**config.mk**
```make
export PLATFORM = ihp-sg13g2
export DESIGN_NAME = dmem_arbiter_flat
export DESIGN_NICKNAME = d
export VERILOG_FILES = /design/src/rtl/dmem_arbiter_pkg.sv /design/src/rtl/dmem_arbiter_if.sv /design/src/rtl/dmem_arbiter_starve_counter.sv /design/src/rtl/dmem_arbiter.sv /design/src/flat_wrapper.sv
export SDC_FILE = /design/constraint.sdc
export NUM_CORES = 1
export LEC_CHECK = 0
export BUFFER_PORTS_ARGS = -buffer_cell sg13g2_buf_2
export CAP_MARGIN = 20
export CORE_MARGIN = 20
export CORE_UTILIZATION = 35
export DETAILED_ROUTE_END_ITERATION = 16
export GPL_TIMING_DRIVEN = 1
export PLACE_DENSITY_LB_ADDON = 0.08
export SLEW_MARGIN = 20
export SYNTH_ARGS = -nofsm -noshare
export SYNTH_HDL_FRONTEND = slang
export SYNTH_HIERARCHICAL = 1
export SYNTH_SLANG_ARGS = --single-unit
```
**constraint.sdc**
```tcl
create_clock -name clk -period 2.2 [get_ports clk]
set_input_delay 0.11 -clock clk [delete_from_list [all_inputs] [get_ports clk]]
set_output_delay 0.11 -clock clk [all_outputs]
set_load 0.03 [all_outputs]
```
**src/rtl/dmem_arbiter_pkg.sv**
```systemverilog
// Shared definitions for the data-memory arbiter slice.
// Default bus widths, owner encoding and grant select type.
package cpu16_pkg;

    localparam int ADDR_W = 16;
    localparam int DATA_W = 16;

    localparam logic OWN_CPU = 1'b0;
    localparam logic OWN_DMA = 1'b1;

    typedef enum logic [1:0] {
        GNT_NONE = 2'd0,
        GNT_CPU  = 2'd1,
        GNT_DMA  = 2'd2
    } gnt_sel_e;

endpackage

```
**src/rtl/dmem_arbiter_if.sv**
```systemverilog
// Requester, memory and status signals of the data-memory arbiter.
// The slave side is the arbiter; the master side is its environment.
interface dmem_arbiter_if
    import cpu16_pkg::*;
#(
    parameter int AW = ADDR_W,
    parameter int DW = DATA_W
);
    logic          cpu_req;
    logic          cpu_we;
    logic [AW-1:0] cpu_addr;
    logic [DW-1:0] cpu_wdata;
    logic          cpu_gnt;
    logic          cpu_stall;
    logic          cpu_rvalid;
    logic [DW-1:0] cpu_rdata;

    logic          dma_req;
    logic          dma_we;
    logic [AW-1:0] dma_addr;
    logic [DW-1:0] dma_wdata;
    logic          dma_gnt;
    logic          dma_rvalid;
    logic [DW-1:0] dma_rdata;

    logic          mem_en;
    logic          mem_we;
    logic [AW-1:0] mem_addr;
    logic [DW-1:0] mem_wdata;
    logic [DW-1:0] mem_rdata;

    logic [15:0]   conflict_cnt;

    modport slave (
        input  cpu_req, cpu_we, cpu_addr, cpu_wdata,
        output cpu_gnt, cpu_stall, cpu_rvalid, cpu_rdata,
        input  dma_req, dma_we, dma_addr, dma_wdata,
        output dma_gnt, dma_rvalid, dma_rdata,
        output mem_en, mem_we, mem_addr, mem_wdata,
        input  mem_rdata,
        output conflict_cnt
    );

    modport master (
        output cpu_req, cpu_we, cpu_addr, cpu_wdata,
        input  cpu_gnt, cpu_stall, cpu_rvalid, cpu_rdata,
        output dma_req, dma_we, dma_addr, dma_wdata,
        input  dma_gnt, dma_rvalid, dma_rdata,
        input  mem_en, mem_we, mem_addr, mem_wdata,
        output mem_rdata,
        input  conflict_cnt
    );

endinterface

```
**src/rtl/dmem_arbiter_starve_counter.sv**
```systemverilog
// Counts consecutive cycles the DMA requester is refused and raises
// dma_prio once it has waited MAX_WAIT cycles in a row.
module starve_counter #(
    parameter int MAX_WAIT = 4
) (
    input  logic clk,
    input  logic reset,
    input  logic dma_req,
    input  logic dma_gnt,
    output logic dma_prio
);

    localparam logic [3:0] WAIT_LIM = 4'(MAX_WAIT);

    logic [3:0] wait_cnt;

    assign dma_prio = (wait_cnt == WAIT_LIM);

    always_ff @(posedge clk or negedge reset) begin
        if (!reset) begin
            wait_cnt <= 4'd0;
        end else if (!dma_req || dma_gnt) begin
            wait_cnt <= 4'd0;
        end else if (wait_cnt != WAIT_LIM) begin
            wait_cnt <= wait_cnt + 4'd1;
        end
    end

endmodule

```
**src/rtl/dmem_arbiter.sv**
```systemverilog
// Single-port data memory arbiter: CPU priority with a bounded DMA wait,
// one-cycle read return steered to the owner of the pending read.
module dmem_arbiter
    import cpu16_pkg::*;
#(
    parameter int ADDR_W   = cpu16_pkg::ADDR_W,
    parameter int DATA_W   = cpu16_pkg::DATA_W,
    parameter int MAX_WAIT = 4
) (
    input logic           clk,
    input logic           reset,
    dmem_arbiter_if.slave bus
);

    gnt_sel_e    sel;
    logic        dma_prio;
    logic        take_cpu;
    logic        take_dma;
    logic        rd_pend;
    logic        rd_own;
    logic        nxt_we;
    logic [ADDR_W-1:0] nxt_addr;
    logic [DATA_W-1:0] nxt_wdata;
    logic [15:0] conflict_cnt;

    // Conditions are made disjoint so the one-hot decode below holds.
    assign take_dma = reset & bus.dma_req
                    & (dma_prio | ~bus.cpu_req);
    assign take_cpu = reset & bus.cpu_req
                    & ~(dma_prio & bus.dma_req);

    always_comb begin
        sel = GNT_NONE;
        unique case (1'b1)
            take_dma: sel = GNT_DMA;
            take_cpu: sel = GNT_CPU;
            default:  sel = GNT_NONE;
        endcase
    end

    always_comb begin
        nxt_we    = 1'b0;
        nxt_addr  = '0;
        nxt_wdata = '0;
        unique case (sel)
            GNT_CPU: begin
                nxt_we    = bus.cpu_we;
                nxt_addr  = bus.cpu_addr;
                nxt_wdata = bus.cpu_wdata;
            end
            GNT_DMA: begin
                nxt_we    = bus.dma_we;
                nxt_addr  = bus.dma_addr;
                nxt_wdata = bus.dma_wdata;
            end
            default: ;
        endcase
    end

    assign bus.cpu_gnt   = (sel == GNT_CPU);
    assign bus.dma_gnt   = (sel == GNT_DMA);
    assign bus.cpu_stall = bus.cpu_req & ~bus.cpu_gnt;
    assign bus.mem_en    = (sel != GNT_NONE);
    assign bus.mem_we    = nxt_we;
    assign bus.mem_addr  = nxt_addr;
    assign bus.mem_wdata = nxt_wdata;

    starve_counter #(
        .MAX_WAIT (MAX_WAIT)
    ) u_starve (
        .clk      (clk),
        .reset    (reset),
        .dma_req  (bus.dma_req),
        .dma_gnt  (bus.dma_gnt),
        .dma_prio (dma_prio)
    );

    always_ff @(posedge clk or negedge reset) begin
        if (!reset) begin
            rd_pend <= 1'b0;
            rd_own  <= OWN_CPU;
        end else begin
            rd_pend <= bus.mem_en & ~bus.mem_we;
            rd_own  <= bus.dma_gnt ? OWN_DMA : OWN_CPU;
        end
    end

    assign bus.cpu_rvalid = rd_pend & (rd_own == OWN_CPU);
    assign bus.dma_rvalid = rd_pend & (rd_own == OWN_DMA);
    assign bus.cpu_rdata  = bus.cpu_rvalid ? bus.mem_rdata : '0;
    assign bus.dma_rdata  = bus.dma_rvalid ? bus.mem_rdata : '0;

    always_ff @(posedge clk or negedge reset) begin
        if (!reset) begin
            conflict_cnt <= 16'd0;
        end else if (bus.cpu_req && bus.dma_req
                     && conflict_cnt != 16'hFFFF) begin
            conflict_cnt <= conflict_cnt + 16'd1;
        end
    end

    assign bus.conflict_cnt = conflict_cnt;

endmodule
```
**src/flat_wrapper.sv**
```systemverilog
// flat-port wrapper written by rule: the top's interface ports become plain ports
module dmem_arbiter_flat import cpu16_pkg::*;
#(
    parameter int ADDR_W   = cpu16_pkg::ADDR_W,
    parameter int DATA_W   = cpu16_pkg::DATA_W,
    parameter int MAX_WAIT = 4
)
  (clk, reset, bus_cpu_req, bus_cpu_we, bus_cpu_addr, bus_cpu_wdata, bus_cpu_gnt, bus_cpu_stall, bus_cpu_rvalid, bus_cpu_rdata, bus_dma_req, bus_dma_we, bus_dma_addr, bus_dma_wdata, bus_dma_gnt, bus_dma_rvalid, bus_dma_rdata, bus_mem_en, bus_mem_we, bus_mem_addr, bus_mem_wdata, bus_mem_rdata, bus_conflict_cnt);
  dmem_arbiter_if bus_i ();
  input logic clk;
  input logic reset;
  input wire logic [$bits(bus_i.cpu_req)-1:0] bus_cpu_req;
  input wire logic [$bits(bus_i.cpu_we)-1:0] bus_cpu_we;
  input wire logic [$bits(bus_i.cpu_addr)-1:0] bus_cpu_addr;
  input wire logic [$bits(bus_i.cpu_wdata)-1:0] bus_cpu_wdata;
  output wire logic [$bits(bus_i.cpu_gnt)-1:0] bus_cpu_gnt;
  output wire logic [$bits(bus_i.cpu_stall)-1:0] bus_cpu_stall;
  output wire logic [$bits(bus_i.cpu_rvalid)-1:0] bus_cpu_rvalid;
  output wire logic [$bits(bus_i.cpu_rdata)-1:0] bus_cpu_rdata;
  input wire logic [$bits(bus_i.dma_req)-1:0] bus_dma_req;
  input wire logic [$bits(bus_i.dma_we)-1:0] bus_dma_we;
  input wire logic [$bits(bus_i.dma_addr)-1:0] bus_dma_addr;
  input wire logic [$bits(bus_i.dma_wdata)-1:0] bus_dma_wdata;
  output wire logic [$bits(bus_i.dma_gnt)-1:0] bus_dma_gnt;
  output wire logic [$bits(bus_i.dma_rvalid)-1:0] bus_dma_rvalid;
  output wire logic [$bits(bus_i.dma_rdata)-1:0] bus_dma_rdata;
  output wire logic [$bits(bus_i.mem_en)-1:0] bus_mem_en;
  output wire logic [$bits(bus_i.mem_we)-1:0] bus_mem_we;
  output wire logic [$bits(bus_i.mem_addr)-1:0] bus_mem_addr;
  output wire logic [$bits(bus_i.mem_wdata)-1:0] bus_mem_wdata;
  input wire logic [$bits(bus_i.mem_rdata)-1:0] bus_mem_rdata;
  output wire logic [$bits(bus_i.conflict_cnt)-1:0] bus_conflict_cnt;
  assign bus_i.cpu_req = bus_cpu_req;
  assign bus_i.cpu_we = bus_cpu_we;
  assign bus_i.cpu_addr = bus_cpu_addr;
  assign bus_i.cpu_wdata = bus_cpu_wdata;
  assign bus_cpu_gnt = bus_i.cpu_gnt;
  assign bus_cpu_stall = bus_i.cpu_stall;
  assign bus_cpu_rvalid = bus_i.cpu_rvalid;
  assign bus_cpu_rdata = bus_i.cpu_rdata;
  assign bus_i.dma_req = bus_dma_req;
  assign bus_i.dma_we = bus_dma_we;
  assign bus_i.dma_addr = bus_dma_addr;
  assign bus_i.dma_wdata = bus_dma_wdata;
  assign bus_dma_gnt = bus_i.dma_gnt;
  assign bus_dma_rvalid = bus_i.dma_rvalid;
  assign bus_dma_rdata = bus_i.dma_rdata;
  assign bus_mem_en = bus_i.mem_en;
  assign bus_mem_we = bus_i.mem_we;
  assign bus_mem_addr = bus_i.mem_addr;
  assign bus_mem_wdata = bus_i.mem_wdata;
  assign bus_i.mem_rdata = bus_mem_rdata;
  assign bus_conflict_cnt = bus_i.conflict_cnt;
  dmem_arbiter #(.ADDR_W(ADDR_W), .DATA_W(DATA_W), .MAX_WAIT(MAX_WAIT)) u_core (.clk(clk), .reset(reset), .bus(bus_i));
endmodule
```
### After elaboration in Yosys (flattened, before gate mapping)

Cells that the tools add are included.

| storage, ports and cells | value |
|---|---|
| input port bits | 86 |
| output and inout port bits | 87 |
| register bits after elaboration | 22 |
| logic and storage cells | 41 |

| operators by class | value |
|---|---|
| reductions and logical operators | 6 |
| $add $sub $neg | 2 |
| equality and inequality tests | 5 |
| mux-type cells | 9 |
| bitwise logic cells | 15 |

Operators by type and width:

| operator | number |
|---|---|
| $pmux W16 S2 | 2 |
| $mux W16 | 2 |
| $add A16 B1 Y16 const B | 1 |
| $ne A16 B16 Y1 const B | 1 |
| $and A1 B1 Y1 | 9 |
| $mux W4 | 2 |
| $not A1 Y1 | 5 |
| $add A4 B1 Y4 const B | 1 |
| $eq A4 B3 Y1 const B | 1 |
| $ne A4 B3 Y1 const B | 1 |
| $pmux W2 S2 | 1 |
| $reduce_bool A2 Y1 | 2 |
| $eq A2 B1 Y1 const B | 1 |
| $eq A2 B2 Y1 const B | 1 |
| $logic_and A1 B1 Y1 | 2 |
| $pmux W1 S2 | 1 |
| $logic_not A1 Y1 | 1 |
| $logic_or A1 B1 Y1 | 1 |
| $mux W1 | 1 |
| $or A1 B1 Y1 | 1 |

### Longest topological paths before layout

Gate-level depths: netlist of run 1.

| logic depth | value |
|---|---|
| word-level depth | 9 |
| mapped depth | 8 |

### Modules after synthesis

Netlist of run 1, hierarchy kept.

Modules (own cells, without submodules):

| module | cells an instance | area an instance (µm²) | seq. area each (µm²) | times used |
|---|---|---|---|---|
| dmem_arbiter | 198 | 2,486.3 | 881.8 | 1 |
| starve_counter | 17 | 328.4 | 196.0 | 1 |

### Worst setup path before layout of run 1

Ideal clock, no wire load.

| timing path | value |
|---|---|
| kind | reg2out |
| start | register u_core.u_starve.wait_cnt[2] |
| end | output port bus_mem_addr[10] |
| cell stages (with the launch flop) | 9 |
| slack | 950 ps |
| buffers on the path | 1 |
| data required time | 2,090 ps |
| arrival time | 1,140 ps |
| cells stage by stage | dfrbpq_1 inv_2 nor3_2 nor2b_1 inv_1 a21oi_1 buf_1 a22oi_1 inv_1 |

| on the way | value |
|---|---|
| cells in the longest elaborated chain, start to end | 7 |

RTL lines:

| element | RTL line | RTL |
|---|---|---|
| start: declaration | dmem_arbiter_starve_counter.sv:15 | `logic [3:0] wait_cnt;` |
| start signal: assignment | dmem_arbiter_starve_counter.sv:25 | `wait_cnt <= wait_cnt + 4'd1;` |
| $eq A4 B3 Y1 (*) | dmem_arbiter_starve_counter.sv:17 | `assign dma_prio = (wait_cnt == WAIT_LIM);` |
| net u_core.dma_prio | dmem_arbiter.sv:16 | `logic dma_prio;` |
| $and A1 B1 Y1 | dmem_arbiter.sv:30 | `& ~(dma_prio & bus.dma_req);` |
| $not A1 Y1 | dmem_arbiter.sv:30 |  |
| $and A1 B1 Y1 | dmem_arbiter.sv:30 |  |
| $pmux W2 S2 (*) | dmem_arbiter.sv:34 | `unique case (1'b1)` |
| $eq A2 B2 Y1 (*) | - |  |
| net bus_dma_gnt | flat_wrapper.sv:24 | `output wire logic [$bits(bus_i.dma_gnt)-1:0] bus_dma_gnt;` |
| $pmux W16 S2 (*) | dmem_arbiter.sv:45 | `unique case (sel)` |
| end: declaration | flat_wrapper.sv:29 | `output wire logic [$bits(bus_i.mem_addr)-1:0] bus_mem_addr;` |

Mark *: on every way through the listed nets, which the timed path passes. The rest lies on a longest branch.

### Worst setup path after layout of run 1

| timing path | value |
|---|---|
| start | register u_core.u_starve.wait_cnt[2] |
| end | output port bus_mem_wdata[8] |

| on the way | value |
|---|---|
| cells in the longest elaborated chain, start to end | 7 |

RTL lines:

| element | RTL line | RTL |
|---|---|---|
| $eq A4 B3 Y1 (*) | dmem_arbiter_starve_counter.sv:17 |  |
| net u_core.dma_prio | dmem_arbiter.sv:16 |  |
| $and A1 B1 Y1 | dmem_arbiter.sv:30 |  |
| $not A1 Y1 | dmem_arbiter.sv:30 |  |
| $and A1 B1 Y1 | dmem_arbiter.sv:30 |  |
| $pmux W2 S2 (*) | dmem_arbiter.sv:34 |  |
| $eq A2 B2 Y1 / $eq A2 B1 Y1 (equally long branches) | dmem_arbiter.sv:45 |  |
| $pmux W16 S2 (*) | dmem_arbiter.sv:45 |  |
| end: declaration | flat_wrapper.sv:30 | `output wire logic [$bits(bus_i.mem_wdata)-1:0] bus_mem_wdata;` |

Marks and branches as above.

==> run metrics, run 1 <==
run status=finished clean; antenna violations before repair=0; share of Yosys cell area claimed by the top area cell type=38.3%; max-slew violation count=0; highest-utilization routing layer at the global route stage=Metal2; Ant. Diodes=0; leading cell types by total area after synthesis=dfrbpq_1, a22oi_1, and2_1; drt initial violations=132; Final WS setup=0.492 ns; dominant synthesized flop cell=dfrbpq_1; final routed DRC violation total=0; clock-pin slew on the worst setup and hold paths=0.04 ns; Max Root-Sink Buffers=2; sequential fraction of the synthesis area=38.3%; critical path arrival=1.60 ns; core area=7760 sq um; area leader, netlist=dfrbpq_1; final-layout worst hold slack=0.134 ns; CP required=2.09 ns; Synthesized Nets=301; leakage power=234 nW; CP Max Fanout=8; Worst Setup End Kind=output pin; count of endpoints failing setup in the final report=0; first-pass GRT wire length=15000 um; final critical delay including setup and external delays=1.71 ns; weighted congestion at the end of routability-driven global placement=0.643; fraction of layout cells with a size suffix above 1=46.4%; clock net sink count=22; Netlist cell types=28; number of buffers inserted by hold repair at cts=0; post-route cell area=4490 sq um; Tot GR Track Use=8.16%; Metal4 Use GR=0%; pins over their fanout limit=0; routed wirelength normalized by instance count=26.0 um; Placed Instance Area=4410 sq um; slowest library cell on the worst path=a21oi_1; Clk Latency, worst-skew pair=0.19 ns; Yosys Warn Count=5; total wire length=10400 um; global routing usage on Metal3=12.5%; Final Hold Vio Count=0; CTS buffer count=5; remaining antenna violation count after routing=0; number of buffers inserted to repair setup after CTS=0; vias in the first global route=1998; H-tree levels=2; Rows=23; DR vias=2061; Post-Place Setup Slack=0.695 ns; Tap Cells=0; summed instance area of the synthesized netlist=2820 sq um; worst reg2reg setup slack=0.92 ns; most repeated cell in the gate-level netlist after synthesis=inv_1; ordered list of cells on the worst path=inv_2, nor3_2, nor2b_1, inv_1, a21oi_1, buf_1, buf_1, a22oi_1, inv_1, buf_2; fraction of Metal2 tracks used by global routing=21.4%; portion of the clock cycle consumed by the worst path in the final layout=77.7%; number of flip-flops and latches in the synthesized netlist=22; port bufs=172; Pre-Repair DR Iteration Count=4; TritonCTS clock tree=built; cells resized by post-CTS repair=0; detail-routed via count per cell=5.17; sum of negative setup slack=0 ns; floorplan die height=130 um; P per Cell Area=267 nW/um^2; worst hold path class=input pin to async pin; Layout area overhead=59.4%; instance count of the mapped netlist=215; count of maximum capacitance violations=0; initial core utilization=36.3%; longest individual stage delay on the worst path=0.22 ns; worst-case headroom to the max-slew limit=85.3%; post-layout util=57.8%; setup repair after global routing missed its margin=false; Startpoint Class=register; area of the die=16800 sq um; half-perimeter wire length after detailed placement=9140 um; Clk Tree Root Cell=buf_4; synthesized area per cell=13.1 sq um; ports placed on the boundary=173; DIE WIDTH=130 um; largest net degree at the start of global routing=9; Final nets=485; maximum VDD drop=8.83 mV; most frequent cells after synthesis=inv_1, and2_1, a22oi_1; timing-limited maximum frequency=585 MHz; startpoint-to-endpoint class of the critical path=register to output pin; measured slew at the worst slew-check pin=0.368 ns; largest clock skew in the final design=0.00470 ns; total global routing overflow=0
## per-layer routing
layer	vias to the layer above	wire length, um
Metal5	-	0
Metal1	1096	-
Metal3	30	4400
Metal2	935	5790
Metal4	0	198
## worst max-delay path, delay by kind of cell (launching register included)
| family | cells | cell delay [ns] |
|---|---|---|
| buf+inv | 6 | 0.66 |
| flops | 1 | 0.19 |
| compound gates | 2 | 0.32 |
| simple gates | 2 | 0.23 |
## layout by cell type, fill, tap and decap left out
| cell | synthesis | final |
|---|---|---|
| a21oi_1 | 8 | 8 |
| mux2_1 | 2 | 2 |
| nor2b_2 | 1 | 1 |
| nand3_1 | 4 | 4 |
| nor4_2 | 1 | 1 |
| buf_1 | 9 | 15 |
| xor2_1 | 4 | 4 |
| inv_1 | 40 | 42 |
| a21oi_2 | 1 | 1 |
| or2_1 | 1 | 1 |
| and2_1 | 36 | 36 |
| dfrbpq_1 | 22 | 22 |
| and4_1 | 1 | 1 |
| a22oi_1 | 33 | 33 |
| buf_4 | 1 | 5 |
| nor3_2 | 1 | 1 |
| buf_2 | 0 | 172 |
| nand2_1 | 8 | 8 |
| nand2b_1 | 2 | 2 |
| or4_1 | 1 | 1 |
| nor2_2 | 2 | 2 |
| xnor2_1 | 3 | 3 |
| nand4_1 | 7 | 7 |
| nor2b_1 | 6 | 6 |
| nor2_1 | 9 | 9 |
| inv_2 | 1 | 1 |
| and3_2 | 1 | 1 |
| nor3_1 | 6 | 6 |
| o21ai_1 | 4 | 4 |
## registers in the layout, summed over array words and instances (netlist names)
| name | count |
|---|---|
| u_core/bus.conflict_cnt | 16 |
| u_core/rd_pend | 1 |
| u_core/u_starve/wait_cnt | 4 |
| u_core/rd_own | 1 |
## logic make-up after synthesis
logic type / after synthesis / synth area share, %
buf+inv: 51 / 10.8
compound gates: 46 / 17.1
flops: 22 / 38.3
xor+xnor: 7 / 3.61
mux: 2 / 1.29
simple gates: 87 / 28.9
## stage by stage
| stage | power (mW) | cells |
|---|---|---|
| 2_1_floorplan | 0.855 | 215 |
| 3_3_place_gp | 1.03 | 392 |
| 3_5_place_dp | 1.04 | 392 |
| 4_1_cts | 1.21 | 399 |
| 5_1_grt | 1.25 | 399 |
| 6_report | 1.20 | 399 |
## cell type report
class	count	area (sq um)
Inverter	41	225
Multi-Input combinational cell	142	1430
Sequential cell	22	1080
Timing Repair Buffer	187	1670
Fill cell	447	3270
Clock buffer	5	72.6
Clock inverter	2	10.9
## power by group
part	switching [mW]	internal, mW
Sequential	0.0439	0.613
Combinational	0.224	0.147
Clock	0.0848	0.0864
## path summary, 6_finish.rpt
path                                             start                           to  depth (start not counted)
setup / recovery           u_core/u_starve/wait_cnt[2]             bus_mem_wdata[8]                         10
hold / removal                                   reset  u_core/u_starve/wait_cnt[2]                          1
setup reg to reg           u_core/u_starve/wait_cnt[2]  u_core/u_starve/wait_cnt[2]                          8
hold reg to reg             u_core/bus.conflict_cnt[8]   u_core/bus.conflict_cnt[8]                          1
max in group asynchronous                        reset   u_core/bus.conflict_cnt[5]                          3
min in group clk                            bus_dma_we               u_core/rd_pend                          3
(Power assumes the default switching activity.)
==> run 2: changes to the inputs <==
- clock period: 2.2 -> 1.4 ns (I/O delays scaled with it)
==> run metrics, run 2 (synthesis results as in run 1) <==
run status=finished clean; DR vias=2125 (+3.1%); Tot GR Track Use=8.37% (+0.21 points); Ant. Diodes=0 (unchanged); total global routing overflow=0 (unchanged); H-tree levels=2 (unchanged); Layout area overhead=66.0%; port bufs=172 (unchanged); worst hold path class=input pin to register; largest clock skew in the final design=0.00213 ns (-0.00258 ns); clock-pin slew on the worst setup and hold paths=0.04 ns (about the same); count of maximum capacitance violations=0 (unchanged); CTS buffer count=5 (unchanged); maximum VDD drop=3.37 mV (-62%); critical path arrival=1.25 ns (-0.35 ns); highest-count cells in the layout ignoring fill and taps=buf_2, inv_1, and2_1; register ranked first by flip-flop count=u_core/bus.conflict_cnt; Post-Place Setup Slack=0.167 ns (-0.528 ns); vias in the first global route=2136 (+6.9%); Worst Setup End Kind=output pin; TritonCTS clock tree=built; final critical delay including setup and external delays=1.32 ns; ports placed on the boundary=173 (unchanged); most common cell after layout, fill and taps aside=buf_2; remaining antenna violation count after routing=0 (unchanged); Final Total Pwr=1.91 mW (+59%); count of endpoints failing setup in the final report=0 (unchanged); first-pass GRT wire length=15500 um (+3.0%); Layout fillers=469 (+4.9%); antenna violations before repair=0 (unchanged); Clk Tree Root Cell=buf_4; worst reg2reg setup slack=0.29 ns (-0.63 ns); total wire length=10600 um (+2.1%); fraction of layout cells with a size suffix above 1=48.9% (+2.5 points); portion of the clock cycle consumed by the worst path in the final layout=94.4%; cell count of the worst hold path=3; Worst R2R Path Depth=9 (+1); hold worst-path end=u_core/rd_pend; Rows=23 (unchanged); CP required=1.33 ns (-0.76 ns); Startpoint Class=register; Crit Reg-Reg Endpoint=u_core/u_starve/wait_cnt[2]; weighted congestion at the end of routability-driven global placement=0.640 (-0.54%); largest net degree at the start of global routing=9 (unchanged); largest registers=u_core/bus.conflict_cnt x16, u_core/u_starve/wait_cnt x4; Tap Cells=0 (unchanged); timing-limited maximum frequency=757 MHz; half-perimeter wire length after detailed placement=9200 um (+0.68%); clock net sink count=22 (unchanged); CP Max Fanout=5 (-3); Final nets=495 (+2.1%); Pre-Repair DR Iteration Count=4 (unchanged); P per Cell Area=408 nW/um^2 (+53%); startpoint-to-endpoint class of the critical path=register to output pin; routed wirelength normalized by instance count=25.9 um (-0.44%); Clk Latency, worst-skew pair=0.19 ns (about the same); Max Root-Sink Buffers=2 (unchanged); Hold Path Origin=bus_dma_we; sum of negative setup slack=0 ns (unchanged); Final Hold Vio Count=0 (unchanged); DIE WIDTH=130 um (unchanged); setup repair after global routing missed its margin=true; leakage power=219 nW (-6.6%); drt initial violations=138 (+4.5%); number of buffers inserted by hold repair at cts=0 (unchanged); floorplan die height=130 um (unchanged); pins over their fanout limit=0 (unchanged); detail-routed via count per cell=5.20 (+0.58%); measured slew at the worst slew-check pin=0.339 ns (-0.0286 ns); final routed DRC violation total=0 (unchanged); number of flip-flops under the largest register name=16 (unchanged); launching instance or port of the critical path=u_core/u_starve/wait_cnt[2]; Final WS setup=0.0787 ns (-0.413 ns); launch point of the worst reg-to-reg path=u_core/u_starve/wait_cnt[2]; initial core utilization=36.3% (unchanged); core area=7760 sq um (unchanged); max-slew violation count=0 (unchanged); area of the die=16800 sq um (unchanged); worst-case headroom to the max-slew limit=86.5% (+1.1 points)
==> run 2: cell count changes in the layout (fill, tap and decap cells not counted), moves of 2 or more <==
cell / previous run / this run
a21oi_1: 8 / 6
buf_8: 0 / 3
buf_4: 5 / 11
a21oi_2: 1 / 3
dfrbpq_1: 22 / 20
dfrbpq_2: 0 / 2
==> run 2: how the worst max path moves through the flow <==
stage                                   to
5_1_grt                         bus_mem_we
3_3_place_gp              bus_mem_wdata[5]
6_report                        bus_mem_we
2_1_floorplan  u_core/u_starve/wait_cnt[1]
3_5_place_dp               bus_mem_addr[5]
4_1_cts                    bus_mem_addr[5]
==> run 2: report_power, final <==
part	total [mW]	internal, mW	switching, mW
sequential	1.04	0.964	0.0708
combinational	0.602	0.249	0.353
clock	0.270	0.136	0.134
==> run 2: cell type report <==
cell class                      instances  area (sq um)  area share [%]
Clock buffer                            5          72.6            1.55
Clock inverter                          2          10.9           0.233
Inverter                               41           225            4.81
Multi-Input combinational cell        142          1450            31.0
Sequential cell                        22          1080            23.1
Timing Repair Buffer                  197          1840            39.3
==> run 2: what timing repair did <==
item                                    in CTS  in global routing
gates resized for setup                      5                 18
setup buffers                                2                  3
pin swaps                                    0                  2
endpoints found under the setup margin      24                 33
==> run 2: stage by stage <==
step	utilization, %	hold slack, ns	instance area [sq um]	cells
after floorplan	-	0.167	2820	215
after global placement	57.3	0.293	4450	397
after detailed placement	57.3	0.298	4450	397
after CTS	58.8	0.108	4560	406
after global routing	60.2	0.114	4670	409
final	60.2	0.110	4670	409
==> run 2: per-layer routing <==
metal   routed length [um]  track usage, %  up-vias
Metal1                   -               -     1121
Metal2                5800            21.8      962
Metal3                4500            12.8       42
Metal4                 311          0.0834        0
Metal5                   0               0        -
==> run 2: worst max-delay path: stages (launching register included) <==
cell and delay (ns):
dfrbpq_2 0.20, inv_2 0.04, nor3_2 0.09, nor2b_2 0.15, inv_1 0.05, a21oi_2 0.08
buf_4 0.13, buf_2 0.09, a22oi_1 0.07, inv_1 0.04, buf_4 0.11
==> run 3: changes to the inputs <==
- BUFFER_PORTS_ARGS: -buffer_cell sg13g2_buf_2 -> -buffer_cell sg13g2_buf_4
==> run metrics, run 3 (synthesis results as in run 1) <==
Tot GR Track Use=9.07% (+0.70 points); net switching fraction of the power=28.2% (-1.0 points); Metal4 wirelength from detailed routing=129 um (-59%); largest clock skew in the final design=0.00439 ns (+0.00226 ns); worst hold path class=input pin to async pin; largest net degree at the start of global routing=9 (unchanged); share of total power in combinational logic=36.5% (+4.9 points); post-layout util=72.6% (+12 points); timing-limited maximum frequency=755 MHz (-0.20%); Worst R2R Path Depth=4 (-5); Final Total Pwr=2.06 mW (+8.2%); routed length on Metal2=6710 um (+16%); area of the die=16800 sq um (unchanged); Startpoint Class=register; startpoint-to-endpoint class of the critical path=register to output pin; port bufs=172 (unchanged); clock-pin slew on the worst setup and hold paths=0.04 ns (about the same); proportion of power drawn by the clock network=13.3% (-0.8 points); Rows=23 (unchanged); critical path arrival=1.25 ns (about the same); final-layout worst hold slack=0.0771 ns (-0.0330 ns); Tap Cells=0 (unchanged); Crit Reg-Reg Endpoint=u_core/bus.conflict_cnt[6]; weighted congestion at the end of routability-driven global placement=0.648 (+1.3%); pins over their fanout limit=0 (unchanged); run status=finished clean; CTS buffer count=5 (unchanged); portion of total power attributed to sequential cells=50.2% (-4.1 points); DIE WIDTH=130 um (unchanged); Worst Setup End Kind=output pin; crit path buf inv count=6 (unchanged); maximum VDD drop=5.27 mV (+57%); register ranked first by flip-flop count=u_core/bus.conflict_cnt; highest-count cells in the layout ignoring fill and taps=buf_4, inv_1, and2_1; net switching power figure=0.582 mW (+4.3%); number of buffers inserted by hold repair at cts=0 (unchanged); largest registers=u_core/bus.conflict_cnt x16, u_core/u_starve/wait_cnt x4; Clk Latency, worst-skew pair=0.19 ns (about the same); P per Cell Area=366 nW/um^2 (-10%); core area=7760 sq um (unchanged); drt initial violations=115 (-17%); number of placed instances, taps included=397 (unchanged); final critical delay including setup and external delays=1.32 ns (+0.00260 ns); initial core utilization=36.3% (unchanged); floorplan die height=130 um (unchanged); Max Root-Sink Buffers=2 (unchanged); max-slew violation count=0 (unchanged); ordered list of cells on the worst path=inv_2, nor3_2, nor2b_2, inv_2, a21oi_2, buf_8, buf_8, a22oi_1, inv_1, buf_8; Post-Place Setup Slack=0.133 ns (-0.0337 ns); TritonCTS clock tree=built; detail-routed via count per cell=5.17 (-0.56%); routed wirelength normalized by instance count=28.2 um (+8.6%); CP Max Fanout=8 (+3); Final WS setup=0.0761 ns (-0.00260 ns); Final Hold Vio Count=0 (unchanged); worst-case headroom to the max-slew limit=86.6% (+0.18 points); number of flip-flops under the largest register name=16 (unchanged); clock net sink count=22 (unchanged); Final nets=494 (-0.20%); Ant. Diodes=0 (unchanged); Pre-Repair DR Iteration Count=4 (unchanged); fraction of layout cells with a size suffix above 1=49.3% (+0.36 points); cell family contributing the most delay on the critical path=buffers and inverters; internal power component=1.48 mW (+9.8%); first-pass GRT wire length=16500 um (+6.8%); launch point of the worst reg-to-reg path=u_core/bus.conflict_cnt[14]; antenna violations before repair=0 (unchanged); leakage power=191 nW (-13%); most frequent CP cell=buf_8; H-tree levels=2 (unchanged); count of endpoints failing setup in the final report=0 (unchanged); count of maximum capacitance violations=0 (unchanged); ports placed on the boundary=173 (unchanged); longest individual stage delay on the worst path=0.19 ns (about the same); worst reg2reg setup slack=0.27 ns (-0.02 ns); Clk Tree Root Cell=buf_4; Layout area overhead=100%; final routed DRC violation total=0 (unchanged); vias in the first global route=2140 (+0.19%); total wire length=11500 um (+8.4%); half-perimeter wire length after detailed placement=10200 um (+11%); CP required=1.33 ns (about the same); final non-filler cell total=408 (-0.24%); slowest library cell on the worst path=dfrbpq_2; remaining antenna violation count after routing=0 (unchanged); total global routing overflow=0 (unchanged); most common cell after layout, fill and taps aside=buf_4; amount of wire on Metal3 after detailed routing=4650 um (+3.3%); measured slew at the worst slew-check pin=0.335 ns (-0.00451 ns); portion of the clock cycle consumed by the worst path in the final layout=94.6% (+0.19 points); DR vias=2108 (-0.80%)
-- run 3: per-stage QoR --
step,TNS [ns],instance area [sq um]
after global routing,-0.00140,5630
after floorplan,0,2820
after CTS,0,5500
after global placement,0,5410
after detailed placement,0,5410
final,0,5630
-- run 3: cell type report --
cell class / count / area [sq um]
repair buffers: 196 / 2790
flip-flops and latches: 22 / 1080
fillers: 387 / 2130
multi-input cells: 142 / 1450
inverters: 41 / 227
clock inverters: 2 / 10.9
clock buffers: 5 / 72.6
-- run 3: power groups by stage --
stage	Clock, mW	Combinational [mW]	Sequential, mW
floorplan	0	0.238	1.11
global placement	0	0.725	1.04
detailed placement	0	0.738	1.04
CTS	0.281	0.740	1.04
global route	0.304	0.805	1.05
finish	0.274	0.753	1.04
-- run 3: how the worst max path moves through the flow --
stage                                           start                          end  slack (ns)  depth (start not counted)
after floorplan           u_core/u_starve/wait_cnt[2]  u_core/u_starve/wait_cnt[1]        0.18                          8
after global placement    u_core/u_starve/wait_cnt[2]             bus_mem_wdata[7]        0.23                         10
after detailed placement  u_core/u_starve/wait_cnt[1]             bus_mem_wdata[4]        0.13                          9
after CTS                 u_core/u_starve/wait_cnt[1]              bus_mem_addr[5]       0.004                          8
after global routing      u_core/u_starve/wait_cnt[2]              bus_mem_addr[2]      -0.001                          9
final                     u_core/u_starve/wait_cnt[2]             bus_mem_wdata[4]        0.08                         10
-- run 3: what timing repair did --
action | 4_1_cts | 5_1_grt
gates resized for setup | 3 | 16
setup buffers | 0 | 4
setup endpoints to repair | 28 | 29
pin swaps | 0 | 2
-- run 3: worst register-to-register path, stage by stage, from the launching register on --
cell and delay [ns]:
dfrbpq_1 0.25, nand3_1 0.19, nor3_1 0.33, nor2_1 0.13, xnor2_1 0.11
-- run 3: metal layers --
metal	share of wire, %	GRT usage (%)
Metal4	1.1	0.195
Metal2	58	24.4
Metal5	0.087	0
Metal3	40	13.3
